`src/rtl/pc_pkg.sv`:
```
// Shared types for the program-counter unit: next-PC selection encoding and
// the priority function that maps control inputs onto it.
package pc_pkg;

  typedef enum logic [2:0] {
    SEL_HOLD,
    SEL_INC,
    SEL_BRANCH,
    SEL_JUMP,
    SEL_CALL,
    SEL_RET,
    SEL_SWAP
  } next_sel_t;

  // A ret on an empty stack falls back to increment; call+ret on an empty
  // stack degrades to a plain call.
  function automatic next_sel_t pc_select(
    input logic stall,
    input logic ret,
    input logic call,
    input logic jump,
    input logic branch_taken,
    input logic ras_empty
  );
    if (stall)       return SEL_HOLD;
    if (ret && call) return ras_empty ? SEL_CALL : SEL_SWAP;
    if (ret)         return ras_empty ? SEL_INC : SEL_RET;
    if (call)        return SEL_CALL;
    if (jump)        return SEL_JUMP;
    if (branch_taken) return SEL_BRANCH;
    return SEL_INC;
  endfunction

endpackage

```
`src/rtl/pc_if.sv`:
```
// Control/status bundle between decode/execute (master) and the PC unit (slave).
interface pc_if #(parameter int WIDTH = 16);
  logic             stall;
  logic             branchTaken;
  logic [WIDTH-1:0] branchOffset;
  logic             jump;
  logic             call;
  logic             ret;
  logic [WIDTH-1:0] jumpTarget;
  logic [WIDTH-1:0] pc;
  logic [WIDTH-1:0] pcNext;
  logic             rasEmpty;
  logic             rasFull;
  logic             rasOverflow;
  logic             rasUnderflow;

  modport master (
    output stall, branchTaken, branchOffset, jump, call, ret, jumpTarget,
    input  pc, pcNext, rasEmpty, rasFull, rasOverflow, rasUnderflow
  );

  modport slave (
    input  stall, branchTaken, branchOffset, jump, call, ret, jumpTarget,
    output pc, pcNext, rasEmpty, rasFull, rasOverflow, rasUnderflow
  );
endinterface

```
`src/rtl/pc_ras.sv`:
```
// Circular return-address stack. A push when full overwrites the oldest entry,
// since the top pointer simply advances over it.
module pc_ras #(
  parameter int WIDTH = 16,
  parameter int DEPTH = 4
) (
  input  logic             clk,
  input  logic             reset,
  input  logic             push,
  input  logic             pop,
  input  logic             swap,
  input  logic [WIDTH-1:0] wdata,
  output logic [WIDTH-1:0] top,
  output logic             empty,
  output logic             full,
  output logic             overflow,
  output logic             underflow
);
  localparam int PW = $clog2(DEPTH);

  logic [WIDTH-1:0] mem_q [DEPTH];
  logic [PW-1:0]    tp_q, tp_d, wr_idx;
  logic [PW:0]      cnt_q, cnt_d;
  logic             ovf_q, ovf_d, unf_q, unf_d, wr_en;

  assign top       = mem_q[tp_q];
  assign empty     = (cnt_q == '0);
  assign full      = (cnt_q == (PW+1)'(DEPTH));
  assign overflow  = ovf_q;
  assign underflow = unf_q;

  always_comb begin
    tp_d   = tp_q;
    cnt_d  = cnt_q;
    ovf_d  = 1'b0;
    unf_d  = 1'b0;
    wr_en  = 1'b0;
    wr_idx = tp_q;
    if (swap) begin
      wr_en = 1'b1;
    end else if (push) begin
      tp_d   = tp_q + PW'(1);
      wr_idx = tp_d;
      wr_en  = 1'b1;
      if (full) ovf_d = 1'b1;
      else      cnt_d = cnt_q + (PW+1)'(1);
    end else if (pop) begin
      if (empty) begin
        unf_d = 1'b1;
      end else begin
        tp_d  = tp_q - PW'(1);
        cnt_d = cnt_q - (PW+1)'(1);
      end
    end
  end

  // Storage is deliberately not reset; only the pointer/count are.
  always_ff @(posedge clk) begin
    if (wr_en && !reset) mem_q[wr_idx] <= wdata;
  end

  always_ff @(posedge clk) begin
    if (reset) begin
      tp_q  <= '0;
      cnt_q <= '0;
      ovf_q <= 1'b0;
      unf_q <= 1'b0;
    end else begin
      tp_q  <= tp_d;
      cnt_q <= cnt_d;
      ovf_q <= ovf_d;
      unf_q <= unf_d;
    end
  end
endmodule

```
`src/rtl/pc_unit.sv`:
```
// Fetch-stage program counter: PC register, increment/branch adders and the
// next-PC mux, with call/return targets held in pc_ras.
module pc_unit
  import pc_pkg::*;
#(
  parameter int               WIDTH     = 16,
  parameter int               STEP      = 2,
  parameter logic [WIDTH-1:0] RESET_VEC = '0,
  parameter int               RAS_DEPTH = 4
) (
  input  logic clk,
  input  logic reset,
  pc_if.slave  bus
);
  next_sel_t        sel;
  logic [WIDTH-1:0] pc_q, pc_d, pc_inc, pc_br, ras_top;
  logic             ras_empty, ras_full, ras_ovf, ras_unf;
  logic             ras_push, ras_pop, ras_swap;

  assign pc_inc = pc_q + WIDTH'(STEP);
  assign pc_br  = pc_q + bus.branchOffset;

  assign sel = pc_select(bus.stall, bus.ret, bus.call, bus.jump,
                         bus.branchTaken, ras_empty);

  // Pop is raised for any unstalled ret-only so the stack can flag underflow.
  assign ras_push = (sel == SEL_CALL);
  assign ras_swap = (sel == SEL_SWAP);
  assign ras_pop  = bus.ret && !bus.call && !bus.stall;

  always_comb begin
    pc_d = pc_inc;
    case (sel)
      SEL_HOLD:                     pc_d = pc_q;
      SEL_INC:                      pc_d = pc_inc;
      SEL_BRANCH:                   pc_d = pc_br;
      SEL_JUMP, SEL_CALL, SEL_SWAP: pc_d = bus.jumpTarget;
      SEL_RET:                      pc_d = ras_top;
      default:                      pc_d = pc_inc;
    endcase
  end

  always_ff @(posedge clk) begin
    if (reset) pc_q <= RESET_VEC;
    else       pc_q <= pc_d;
  end

  pc_ras #(.WIDTH(WIDTH), .DEPTH(RAS_DEPTH)) u_ras (
    .clk       (clk),
    .reset     (reset),
    .push      (ras_push),
    .pop       (ras_pop),
    .swap      (ras_swap),
    .wdata     (pc_inc),
    .top       (ras_top),
    .empty     (ras_empty),
    .full      (ras_full),
    .overflow  (ras_ovf),
    .underflow (ras_unf)
  );

  assign bus.pc           = pc_q;
  assign bus.pcNext       = pc_d;
  assign bus.rasEmpty     = ras_empty;
  assign bus.rasFull      = ras_full;
  assign bus.rasOverflow  = ras_ovf;
  assign bus.rasUnderflow = ras_unf;
endmodule
```
`src/flat_wrapper.sv`:
```
// flat-port wrapper written by rule: the top's interface ports become plain ports
module pc_unit_flat import pc_pkg::*;
#(
  parameter int               WIDTH     = 16,
  parameter int               STEP      = 2,
  parameter logic [WIDTH-1:0] RESET_VEC = '0,
  parameter int               RAS_DEPTH = 4
)
  (clk, reset, bus_stall, bus_branchTaken, bus_branchOffset, bus_jump, bus_call, bus_ret, bus_jumpTarget, bus_pc, bus_pcNext, bus_rasEmpty, bus_rasFull, bus_rasOverflow, bus_rasUnderflow);
  pc_if #(.WIDTH(WIDTH)) bus_i ();
  input  logic clk;
  input  logic reset;
  input wire logic [$bits(bus_i.stall)-1:0] bus_stall;
  input wire logic [$bits(bus_i.branchTaken)-1:0] bus_branchTaken;
  input wire logic [$bits(bus_i.branchOffset)-1:0] bus_branchOffset;
  input wire logic [$bits(bus_i.jump)-1:0] bus_jump;
  input wire logic [$bits(bus_i.call)-1:0] bus_call;
  input wire logic [$bits(bus_i.ret)-1:0] bus_ret;
  input wire logic [$bits(bus_i.jumpTarget)-1:0] bus_jumpTarget;
  output wire logic [$bits(bus_i.pc)-1:0] bus_pc;
  output wire logic [$bits(bus_i.pcNext)-1:0] bus_pcNext;
  output wire logic [$bits(bus_i.rasEmpty)-1:0] bus_rasEmpty;
  output wire logic [$bits(bus_i.rasFull)-1:0] bus_rasFull;
  output wire logic [$bits(bus_i.rasOverflow)-1:0] bus_rasOverflow;
  output wire logic [$bits(bus_i.rasUnderflow)-1:0] bus_rasUnderflow;
  assign bus_i.stall = bus_stall;
  assign bus_i.branchTaken = bus_branchTaken;
  assign bus_i.branchOffset = bus_branchOffset;
  assign bus_i.jump = bus_jump;
  assign bus_i.call = bus_call;
  assign bus_i.ret = bus_ret;
  assign bus_i.jumpTarget = bus_jumpTarget;
  assign bus_pc = bus_i.pc;
  assign bus_pcNext = bus_i.pcNext;
  assign bus_rasEmpty = bus_i.rasEmpty;
  assign bus_rasFull = bus_i.rasFull;
  assign bus_rasOverflow = bus_i.rasOverflow;
  assign bus_rasUnderflow = bus_i.rasUnderflow;
  pc_unit #(.WIDTH(WIDTH), .STEP(STEP), .RESET_VEC(RESET_VEC), .RAS_DEPTH(RAS_DEPTH)) u_core (.clk(clk), .reset(reset), .bus(bus_i));
endmodule
```
`config.mk`:
```
export PLATFORM = ihp-sg13g2
export DESIGN_NAME = pc_unit_flat
export DESIGN_NICKNAME = d
export VERILOG_FILES = /design/src/rtl/pc_pkg.sv /design/src/rtl/pc_if.sv /design/src/rtl/pc_ras.sv /design/src/rtl/pc_unit.sv /design/src/flat_wrapper.sv
export SDC_FILE = /design/constraint.sdc
export NUM_CORES = 1
export LEC_CHECK = 0
export BUFFER_PORTS_ARGS = -buffer_cell sg13g2_buf_2
export CAP_MARGIN = 10
export CORE_AREA = 20 20 119 220
export DETAILED_ROUTE_END_ITERATION = 8
export DIE_AREA = 0 0 139 240
export PLACE_DENSITY_LB_ADDON = 0.15
export SYNTH_ARGS = -nofsm -noshare
export SYNTH_HDL_FRONTEND = slang
export SYNTH_SLANG_ARGS = --single-unit
```
`constraint.sdc`:
```
create_clock -name clk -period 1.5 [get_ports clk]
set_input_delay 0.075 -clock clk [delete_from_list [all_inputs] [get_ports clk]]
set_output_delay 0.075 -clock clk [all_outputs]
set_load 0.02 [all_outputs]
```
# Yosys cells after proc, flatten, opt, wreduce, memory -nomap -nowiden
# Memory sizes are Yosys's and may differ from the RTL's. A register that Yosys moved wholly into a read port is not among the register bits.
# Cells that the tools add are included.
dict set report totals {
  regBits 23
  ramBits 64
  output_inout_bits 36
  memories 1
}
dict set report classes {
  addsub 6
  n_eq_ne 8
  muxes 54
  n_bitwise 3
  reduce_logical 15
}
# name depth word_bits read_ports rd_clocked_by_memory_dff write_ports line
set memory_table {}
lappend memory_table {u_core.u_ras.mem_q 4 16 1 1 1 pc_ras.sv:21} ;# logic [WIDTH-1:0] mem_q [DEPTH];
# operator n
set ops {}
lappend ops {{16-bit case mux with 4 select lines} 1}
lappend ops {{3-bit two-way mux} 18}
lappend ops {{1-bit two-way mux} 27}
lappend ops {{16-bit adder} 1}
lappend ops {{16-bit by 2-bit adder with 16-bit output (second input constant)} 1}
lappend ops {{2-bit two-way mux} 8}
lappend ops {{3-bit == test (second input constant)} 4}
lappend ops {{3-bit by 2-bit == test with 1-bit output (second input constant)} 2}
lappend ops {{3-bit zero test} 2}
lappend ops {{3-bit OR reduction} 2}
lappend ops {{1-bit logical AND} 4}
lappend ops {{2-bit != test (second input constant)} 2}
lappend ops {{4-bit AND reduction} 1}
lappend ops {{4-bit OR reduction} 1}
lappend ops {{3-bit by 1-bit adder with 3-bit output (second input constant)} 1}
lappend ops {{1-bit zero test} 3}
lappend ops {{1-bit NOT} 3}
lappend ops {{3-bit AND reduction} 1}
lappend ops {{3-bit by 1-bit subtractor with 3-bit output (second input constant)} 1}
lappend ops {{2-bit by 1-bit adder with 2-bit output (second input constant)} 1}
lappend ops {{2-bit nonzero test} 1}
lappend ops {{2-bit by 1-bit subtractor with 2-bit output (second input constant)} 1}

# Logic depth before layout (Yosys ltp)
# Gate-level depths: netlist of the first run.
dict set report logic_depth {
  word_depth 29
  depth_mapped 11
  ltp_nobuf 8
}

# Modules after synthesis
# A second synthesis of the first run with hierarchy kept.
dict set report unflattened {
  cells_unflattened 515
  area_unflattened_um2 9817.0
}
# mod instances cells_each area_each_um2 seq_area_each_um2
set by_module_without_submodules {}
lappend by_module_without_submodules {pc_ras 1 208 6000.2 3576.2}
lappend by_module_without_submodules {pc_unit 1 307 3816.7 783.8}

# Worst setup path after synthesis of the first run
# No wires, ideal clock.
dict set report synth_path {
  path_kind {reg2out}
  from {register u_core.pc_q[1], in the netlist u_core.bus.pc[1]}
  to {output bus_pcNext[15]}
  t_arrival_ps 1528
  setup_slack_ps -103
  stages_incl_launch_ff 12
  path_cell_list {dfrbpq_1 -> buf_8 -> nand3_1 -> a221oi_1 -> a221oi_1 -> buf_4 -> nor4_2 -> or2_1 -> buf_8 -> a221oi_1 -> and3_1 -> nor3_1}
}
dict set report synth_between {
  elab_chain_cells 2
  word_cells_on_any_way 3
}
# element line
set synth_rtl {}
lappend synth_rtl {{from (decl)} pc_unit.sv:16} ;# logic [WIDTH-1:0] pc_q, pc_d, pc_inc, pc_br, ras_top;
lappend synth_rtl {{from (signal assigned)} pc_unit.sv:45} ;# else pc_q <= pc_d;
lappend synth_rtl {{16-bit by 2-bit adder with 16-bit output / 16-bit adder (equally long branches)} {pc_unit.sv:20, pc_unit.sv:21}}
lappend synth_rtl {{16-bit case mux with 4 select lines (*)} pc_unit.sv:33} ;# case (sel)
lappend synth_rtl {{to (decl)} flat_wrapper.sv:21} ;# output wire logic [$bits(bus_i.pcNext)-1:0] bus_pcNext;
# Mark *: on every way between the ends. The rest lies on a longest branch, timed or not.

# Worst setup path after layout of the first run
dict set report layout_path {
  from {register u_core.pc_q[8], in the netlist u_core.bus.pc[8]}
  to {output bus_pcNext[15]}
}
# The elaborated chain is that of the path after synthesis.

==> results of run 1 <==
==> routing by layer <==
layer   track usage [%]  share of wire (%)
Metal5                0              0.049
Metal4            0.708                6.8
Metal3             13.0                 38
Metal2             28.5                 55
==> registers in the layout (all words and copies together), names as in the netlist, named ones only <==
signal and count:
u_core.u_ras.cnt_q 3, u_core.bus.pc 16, u_core.u_ras.overflow 1, u_core.u_ras.underflow 1
u_core.u_ras.mem_q 64, u_core.u_ras.tp_q 2
==> layout make-up <==
cell class | count | share of cell area (%)
tie cells | 89 | 4.73
flip-flops and latches | 89 | 32.1
repair buffers | 257 | 18.5
inverters | 19 | 0.757
clock inverters | 7 | 0.279
clock buffers | 25 | 5.91
multi-input cells | 457 | 37.8
==> cells in the mapped netlist (11+ instances only) <==
cell       n  area share (%)
dfrbpq_1  89              43
nand2_1   80             5.7
o21ai_1   74             6.6
nor2_1    50             3.6
a21oi_1   39             3.5
xnor2_1   29             4.1
buf_1     26             1.9
buf_2     20             1.8
inv_1     19             1.0
a22oi_1   17             1.8
and2_1    17             1.5
mux4_1    16             6.0
a221oi_1  15             2.1
nor3_1    13             1.2
mux2_1    12             2.1
xor2_1    12             1.7
nand3_1   11            0.98
nand4_1   11             1.2
nor2b_1   11            0.98
or2_1     11            0.98
==> worst paths after layout <==
kind / depth (start not counted) / end
worst max register to register: 13 / u_core.bus.pc[6]
worst max-delay path: 10 / bus_pcNext[15]
worst min-delay path: 3 / u_core.bus.pc[0]
worst min register to register: 2 / u_core.u_ras.mem_q[0][2]
==> report_power, final <==
part / switching (mW) / internal, mW
logic: 0.636 / 0.595
registers: 0.150 / 3.77
clock network: 0.780 / 1.67
==> per-stage QoR <==
step                      area (um^2)  util, %  TNS [ns]  total power, mW
after floorplan                 10900        -   -0.0490             4.69
after global placement          11800     60.9    -0.113             4.96
after detailed placement        11800     60.9    -0.651             5.01
after CTS                       13300     68.8     -7.09             7.55
after global routing            13700     70.6     -7.61             7.87
final                           13700     70.6     -3.91             7.60
==> logic make-up after synthesis <==
kind of cell	synth area share (%)
other	0.0715
buffers and inverters	7.82
AOI/OAI and AO/OA	14.9
and+or+nand+nor	20.3
xor gates and xnor gates	5.86
muxes	8.15
DFF	42.9
==> what timing repair did <==
item	4_1_cts	5_1_grt
setup endpoints to repair	24	93
endpoints found under the hold margin	4	0
gates resized for setup	43	66
pin swaps	39	40
setup buffers	77	25
hold buffers	1	0
==> critical path, delay by kind of cell, from the launching register on <==
kind / cells / cell delay, ns
flops: 1 / 0.19
compound gates: 1 / 0.15
xor+xnor: 1 / 0.11
buf+inv: 2 / 0.24
simple gates: 6 / 0.80
==> metrics.csv, run 1 <==
metric,value,unit
nFillCells,921,
critical_path_class,flip-flop to output pin,
slowest_delay,0.21,ns
die-area,33400,um^2
synth-seq-cells,89,
clock_sinks,89,
coreArea,19300,um^2
hold_violations,0,
vias_per_cell,6.01,
taps,0,
start_util,52.5,%
pre_cts_ws,-0.0896,ns
grt_max_degree,17,
numCtsBuffers,17,
clock_path_buffers,2,
num_rows,52,
crit_slowest_cell,nor4_2,
violations,"fanout limit, setup timing",
critPathCaptureType,output pin,
port-buffer-count,74,
setup_viol,22,
r2r_start,u_core.bus.pc[1],
final_common_cell,buf_1,
area_delta_synth_final,34.5,%
num_io_pins,75,
cts_max_level,4,
path_clk_slew,0.03,ns
slew_headroom,89.6,%
drv_fanout,1,
worstSetupStartpoint,u_core.bus.pc[8],
antennaDiodeCount,0,
final-seq-area,4380,um^2
tightest_slew,0.262,ns
hold_class,input port to flip-flop,
multiInputGateArea,5160,um^2
avgSynthCellArea,16.2,um^2
drive_above_1_share,22.8,%
fin_cells,943,
crit_path_start_kind,flip-flop,
skew,0.00566,ns
synth_cell_type_count,37,
rsz0062_at_grt,yes,
run_status,finished with violations,
required,1.42,ns
fmax,540,MHz
wl_metal4,1.66,mm
hpwl,18.3,mm
drt_pass1_iterations,4,
worstPathCellList,"nand4_1, nor4_2, nand2_2, xnor2_1, a221oi_1, buf_2, nand4_1, nand3_1, nor3_2, buf_2",
grt_pass1_wl,37.5,mm
metal3_wirelength,9.26,mm
cp.arrival,1.78,ns
whs,0.0628,ns
cts_tree,built,
yosysSeqAreaShare,42.9,%
die_w,139,um
cap_violations,0,
wire_per_inst,25.9,um
timing.final.ws_setup,-0.351,ns
cp_max_fo,6,
die_h,240,um
fin_crit,1.85,ns
mappedNetlistArea,10200,um^2
antenna_found_initial,0,
fin_crit_sh,123,%
track_usage,10.1,%
place_congestion,0.527,
wl,24.4,mm
dominantRegCellSynth,dfrbpq_1,
vias,5668,
powerDensity,556,nW/um^2
most-common-layout-cells,"buf_1, buf_2, tiehi",
gr-total-overflow,0,
remaining_drc_errors,0,
drtAntennaViolNets,0,
grt_pass1_vias,5488,
placed_cells,849,
ir_drop,6.12,mV
root_buffer,buf_8,
clk_latency,0.29,ns
leakagePower,451,nW
final_nets,969,
reg2reg_slack,-0.22,ns
drt-metal2-wl,13.5,mm
synth_cells,627,
ys_warn_count,1,
slew_viol_final,0,
drt_iter0_drc,456,
worst_hold_startpoint,bus_call,
Note: power is estimated with default switching activity, not from simulation.
==> inputs of run 2 (changes only) <==
CORE_AREA = 20 20 118 217   (was 20 20 119 220)
DIE_AREA = 0 0 138 237   (was 0 0 139 240)
SYNTH_HIERARCHICAL = 1   (was unset)
==> run 2 against run 1 <==
Against the previous run:
- the run still ends with fanout limit, setup timing unresolved
- worst hold slack worse by 0.00083 ns
- combinational power rose by 13%
- wire length is 11% lower
- die area fell by 2.0%
==> metrics.csv, run 2 <==
metric,value,unit
run_status,finished with violations,
violations,"fanout limit, setup timing",
place_congestion,0.560,
clock_path_buffers,2,
critPathCaptureType,output pin,
topRoutingLayerUsed,Metal4,
yosysTopAreaCellShare,44.4,%
fin_crit,1.97,ns
drt-metal2-wl,12.4,mm
rsz0062_at_grt,yes,
crit_path_start_kind,flip-flop,
fin_crit_sh,131,%
wire_per_inst,26.3,um
root_buffer,buf_8,
drive_above_1_share,22.0,%
ys_warn_count,5,
slowest_delay,0.27,ns
skew,0.00794,ns
ctsHoldBuffers,0,
yosys-top-cells-count,"dfrbpq_1, mux2_1, nand2_1",
avgSynthCellArea,19.1,um^2
p_int,6.25,mW
synthTopCellsByArea,"dfrbpq_1, mux2_1, mux4_1",
synth_cells,515,
top_register,u_core/u_ras/mem_q,
grt_pass1_wl,33.2,mm
fmax,508,MHz
grt_max_degree,17,
remaining_drc_errors,0,
most-common-layout-cells,"buf_1, buf_2, tiehi",
worstPathCellList,"xnor2_1, or3_1, or4_2, a21oi_2, buf_2, a22oi_1, and3_2, and2_1, nor4_2, nor3_2, buf_2",
tightest_slew,0.359,ns
die-area,32700,um^2
drt_pass1_iterations,5,
yosysMostFrequentCell,dfrbpq_1,
yosysSeqAreaShare,44.4,%
timing.final.ws_setup,-0.470,ns
p_sw,1.55,mW
num_io_pins,75,
start_util,52.3,%
drv_fanout,1,
pwr-share-comb,17.8,%
leakagePower,449,nW
place_area,11700,um^2
cap_violations,0,
drtAntennaViolNets,0,
critical_path_class,flip-flop to output pin,
taps,0,
timing.critical_path.buf_inv,2,
die_w,138,um
hold_violations,0,
slew_viol_final,0,
hpwl,16.9,mm
p_total,7.81,mW
synth_top_cell_by_area,dfrbpq_1,
clk_latency,0.30,ns
wl,21.7,mm
vias_per_cell,5.88,
drt_iter0_drc,294,
final_nets,849,
slew_headroom,85.7,%
dominantRegCellSynth,dfrbpq_1,
critPathTopFamily,simple AND/OR/NAND/NOR gates,
final_common_cell,buf_1,
pwr-share-seq,50.9,%
antennaDiodeCount,0,
mappedNetlistArea,9820,um^2
num_rows,51,
cp.arrival,1.89,ns
design_area,12900,um^2
metal3_wirelength,8.07,mm
vias,4837,
path_clk_slew,0.03,ns
pre_cts_ws,-0.157,ns
cts_tree,built,
clkPwrFrac,31.3,%
required,1.42,ns
wl_metal4,1.14,mm
numCtsBuffers,17,
synth-seq-cells,89,
coreArea,18800,um^2
ir_drop,6.06,mV
synth_cell_type_count,42,
crit_top_cell,buf_2,
track_usage,9.33,%
powerDensity,604,nW/um^2
antenna_found_initial,0,
cts_max_level,4,
port-buffer-count,74,
grt_pass1_vias,4731,
die_h,237,um
gr-total-overflow,0,
setup_viol,30,
largest_reg_flops,64,
whs,0.0620,ns
utilization,68.8,%
swShare,19.9,%
hold_class,input port to flip-flop,
area_delta_synth_final,31.7,%
crit_slowest_cell,or4_2,
cp_max_fo,4,
clock_sinks,89,
==> run 2: changes by cell type in the layout (fill, tap and decap cells not counted), moves of 6 or more <==
cell / before / now
buf_8: 25 / 12
nand4_1: 11 / 5
nand2_2: 17 / 3
nand2_1: 66 / 37
mux2_2: 0 / 12
buf_1: 130 / 116
nor2_1: 41 / 27
mux2_1: 12 / 58
or2_1: 9 / 3
a21oi_1: 31 / 14
o21ai_1: 74 / 23
buf_2: 105 / 96
nor2b_1: 11 / 17
==> run 2: cells by family after synthesis <==
family	share of synthesized area (%)
buffers and inverters	5.38
and+or+nand+nor	15.7
AOI/OAI and AO/OA	8.66
muxes	19.4
xor gates and xnor gates	6.36
other	0.148
DFF	44.4
==> run 2: stage by stage <==
stage	instances	setup TNS [ns]
after global routing	823	-10.91
after CTS	810	-6.13
final	823	-6.37
after detailed placement	762	-2.12
after floorplan	602	-1.19
after global placement	762	-1.54
==> run 2: per-layer routing <==
layer	vias up	track usage, %
Metal1	2459	-
Metal2	2198	27.2
Metal3	180	12.1
Metal5	-	0
Metal4	0	0.117
==> run 2: timing repair <==
action                     CTS  global route
hold endpoints to repair     0             0
setup buffers               17            14
gates resized for setup      6            28
pin swaps                   17            15
setup endpoints to repair   35            73
==> run 2: final timing paths <==
| kind | startpoint | endpoint | slack (ns) | depth (start not counted) |
|---|---|---|---|---|
| setup / recovery | u_core/bus.pc[6] | bus_pcNext[10] | -0.47 | 11 |
| hold / removal | bus_ret | u_core/u_ras/underflow | 0.06 | 3 |
| setup reg to reg | u_core/bus.pc[6] | u_core/bus.pc[14] | -0.26 | 11 |
| hold reg to reg | u_core/u_ras/mem_q[0][15] | u_core/u_ras/mem_q[0][15] | 0.32 | 1 |
==> run 2: power by group through the flow <==
stage	Sequential, mW	Combinational, mW	Clock, mW
floorplan	3.96	0.959	0
global placement	3.98	1.29	0
detailed placement	4.00	1.31	0
CTS	3.97	1.35	2.48
global route	4.00	1.50	2.58
finish	3.97	1.39	2.44
==> run 2: area by class of cell <==
| cell class | instances | area (um^2) |
|---|---|---|
| clock buffer | 25 | 807 |
| clock inverter | 7 | 38.1 |
| fill | 918 | 5860 |
| inverter | 17 | 92.5 |
| multi-input combinational | 379 | 5030 |
| sequential | 89 | 4380 |
| tie | 89 | 646 |
| timing repair buffer | 217 | 1940 |
==> run 2: tightest hold or removal path, stage by stage <==
cell    delay (ns)
buf_2         0.08
and2_1        0.09
and4_1        0.08
==> inputs of run 3 (changes only) <==
ABC_AREA = 1   (was unset)
CORE_AREA = 20 20 118 218   (was 20 20 118 217)
DIE_AREA = 0 0 138 238   (was 0 0 138 237)
==> run 3 against run 2 <==
Against the previous run:
- the flow still finishes with violations (fanout limit, setup timing)
- sequential share of layout area shrank 3.3 points
- maximum frequency shrank 5.8%
- first-iteration DRC count grew 62%
- die area grew 0.42%
- via count grew 21%
- highest routed layer unchanged
- sequential power grew 3%
- flip-flop and latch count is the same
- critical path depth grew 11
==> metrics.csv, run 3 <==
metric,value,unit
setup_viol,53,
skew,0.00341,ns
p_total,8.28,mW
avgSynthCellArea,13.5,um^2
p_sw,1.94,mW
drtAntennaViolNets,0,
tightest_slew,0.294,ns
yosys-top-cells-count,"nand2_1, dfrbpq_1, inv_1",
cp.arrival,2.02,ns
ir_drop,5.65,mV
die_w,138,um
die-area,32800,um^2
antennaDiodeCount,0,
hold_violations,0,
leakagePower,384,nW
powerDensity,579,nW/um^2
drt_iter0_drc,476,
die_h,238,um
wl,23.6,mm
synth_cell_type_count,33,
synthTopCellsByArea,"dfrbpq_1, nand2_1, a21oi_1",
synth_top_cell_by_area,dfrbpq_1,
yosysTopAreaCellShare,43.8,%
swShare,23.5,%
path_clk_slew,0.03,ns
tns,-9.14,ns
dominantRegCellSynth,dfrbpq_1,
mappedNetlistArea,9940,um^2
fin_crit,2.09,ns
antenna_found_initial,0,
regToRegEndpoint,u_core/bus.pc[14],
grt_max_degree,17,
taps,0,
pwr-share-seq,49.3,%
ys_warn_count,5,
drive_above_1_share,29.0,%
track_usage,9.63,%
design_area,14300,um^2
worst_hold_startpoint,bus_branchOffset[0],
clock_sinks,89,
largest_reg_flops,64,
yosysMostFrequentCell,nand2_1,
reg2reg_depth,23,
utilization,76.2,%
clkPwrFrac,29.4,%
place_congestion,0.545,
root_buffer,buf_8,
yosysSeqAreaShare,43.8,%
violations,"fanout limit, setup timing",
critPathCaptureType,output pin,
coreArea,18800,um^2
slew_viol_final,0,
gr-total-overflow,0,
remaining_drc_errors,0,
fin_crit_sh,139,%
whs,0.0706,ns
hold_depth,3,
slew_headroom,88.3,%
timing.final.ws_setup,-0.592,ns
synth-seq-cells,89,
fmax,478,MHz
numCtsBuffers,17,
vias,5851,
most-common-layout-cells,"nand2_1, buf_1, buf_2",
required,1.42,ns
clock_path_buffers,2,
final_nets,1118,
critical_path_class,flip-flop to output pin,
crit_top_cell,nand2_2,
num_rows,51,
crit_path_start_kind,flip-flop,
crit_slowest_cell,dfrbpq_2,
rsz0062_at_grt,yes,
start_util,52.9,%
cap_violations,0,
hold_class,input port to flip-flop,
num_io_pins,75,
cp_max_fo,4,
cts_tree,built,
p_int,6.34,mW
pwr-share-comb,21.3,%
vias_per_cell,5.36,
synth_cells,735,
slowest_delay,0.21,ns
hold-path-endpoint,u_core/bus.pc[0],
cts_max_level,4,
port-buffer-count,74,
drt_pass1_iterations,5,
reg2reg_slack,-0.43,ns
hpwl,18.0,mm
area_delta_synth_final,43.9,%
clk_latency,0.30,ns
r2r_start,u_core/bus.pc[1],
worstPathCellList,"nor2_2, o21ai_1, nand2_2, nand2_2, nand2_2, nand3_1, buf_1, nand2_2, nand2_2, nand3_1, nand2_2, nand3_1, nand2_2, nand3_1, nand2_2, nand2_2, nand2_2, nand2_2, nand2_2, nand3_1, nand2_2, buf_8",
wire_per_inst,21.6,um
top_register,u_core/u_ras/mem_q,
timing.critical_path.buf_inv,2,
drv_fanout,1,
grt_pass1_wl,35.9,mm
place_area,11900,um^2
final_common_cell,nand2_1,
run_status,finished with violations,
critPathTopFamily,simple AND/OR/NAND/NOR gates,
grt_pass1_vias,5573,
[run 3: metal layers]
metal | share of wire, % | global-route usage (%) | routed length, um | vias up
Metal1 | - | - | - | 3074
Metal4 | 6.3 | 0.0983 | 1490 | 0
Metal3 | 37 | 12.7 | 8710 | 251
Metal5 | 0 | 0 | 0 | -
Metal2 | 57 | 27.5 | 13400 | 2526
[run 3: power by group through the flow]
| stage | Combinational [mW] | Sequential (mW) | Clock [mW] |
|---|---|---|---|
| floorplan | 0.904 | 4.07 | 0 |
| global placement | 1.35 | 4.08 | 0 |
| detailed placement | 1.40 | 4.10 | 0 |
| CTS | 1.54 | 4.07 | 2.48 |
| global route | 1.93 | 4.12 | 2.59 |
| finish | 1.76 | 4.08 | 2.44 |
[run 3: area by class of cell]
type                    count  area [um^2]
multi-input cells         536         5160
fillers                   866         4470
flip-flops and latches     89         4370
repair buffers            267         2810
clock buffers              25          807
tie cells                  89          646
inverters                  79          477
clock inverters             7         38.1
[run 3: metrics by stage]
stage,std cells,setup WS (ns)
finish,1092,-0.592
CTS,1085,-0.573
floorplan,822,-0.186
detailed placement,985,-0.286
global route,1092,-0.758
global placement,985,-0.217
[run 3: worst register-to-register path: stages, from the launching register on]
cell and delay [ns]:
dfrbpq_2 0.21, nor2_2 0.04, o21ai_1 0.13, nand2_2 0.08
nand2_2 0.04, nand2_2 0.05, nand3_1 0.07, buf_1 0.09
nand2_2 0.06, nand2_2 0.04, nand3_1 0.10, nand2_2 0.06
nand3_1 0.11, nand2_2 0.05, nand3_1 0.10, nand2_2 0.06
nand2_2 0.05, nand2_2 0.04, nand2_2 0.05, nand2_2 0.03
nand3_1 0.11, buf_1 0.10, buf_2 0.07, a21oi_2 0.05
[run 3: worst max path at each step]
| stage | startpoint | end | slack (ns) | depth (start not counted) |
|---|---|---|---|---|
| 4_1_cts | u_core/bus.pc[1] | bus_pcNext[15] | -0.57 | 17 |
| 3_5_place_dp | u_core/bus.pc[1] | bus_pcNext[15] | -0.29 | 21 |
| 2_1_floorplan | u_core/bus.pc[1] | u_core/bus.pc[15] | -0.19 | 15 |
| 3_3_place_gp | u_core/bus.pc[1] | bus_pcNext[15] | -0.22 | 17 |
| 5_1_grt | u_core/bus.pc[1] | bus_pcNext[14] | -0.76 | 22 |
| 6_report | u_core/bus.pc[1] | bus_pcNext[14] | -0.59 | 22 |
[run 3: cell families after synthesis]
kind of cell | count (synthesis) | share of synthesized area [%]
AO/OA/AOI/OAI | 147 | 14.9
flip-flops | 89 | 43.8
XOR/XNOR | 23 | 3.36
buffers and inverters | 108 | 7.77
other | 2 | 0.146
AND/OR/NAND/NOR | 366 | 30.0
[run 3: timing repair]
item | in CTS | in global routing
endpoints found under the hold margin | 1 | 0
resized for setup | 37 | 151
hold buffers | 1 | 0
endpoints found under the setup margin | 60 | 91
setup buffers | 74 | 45
pin swaps | 30 | 69
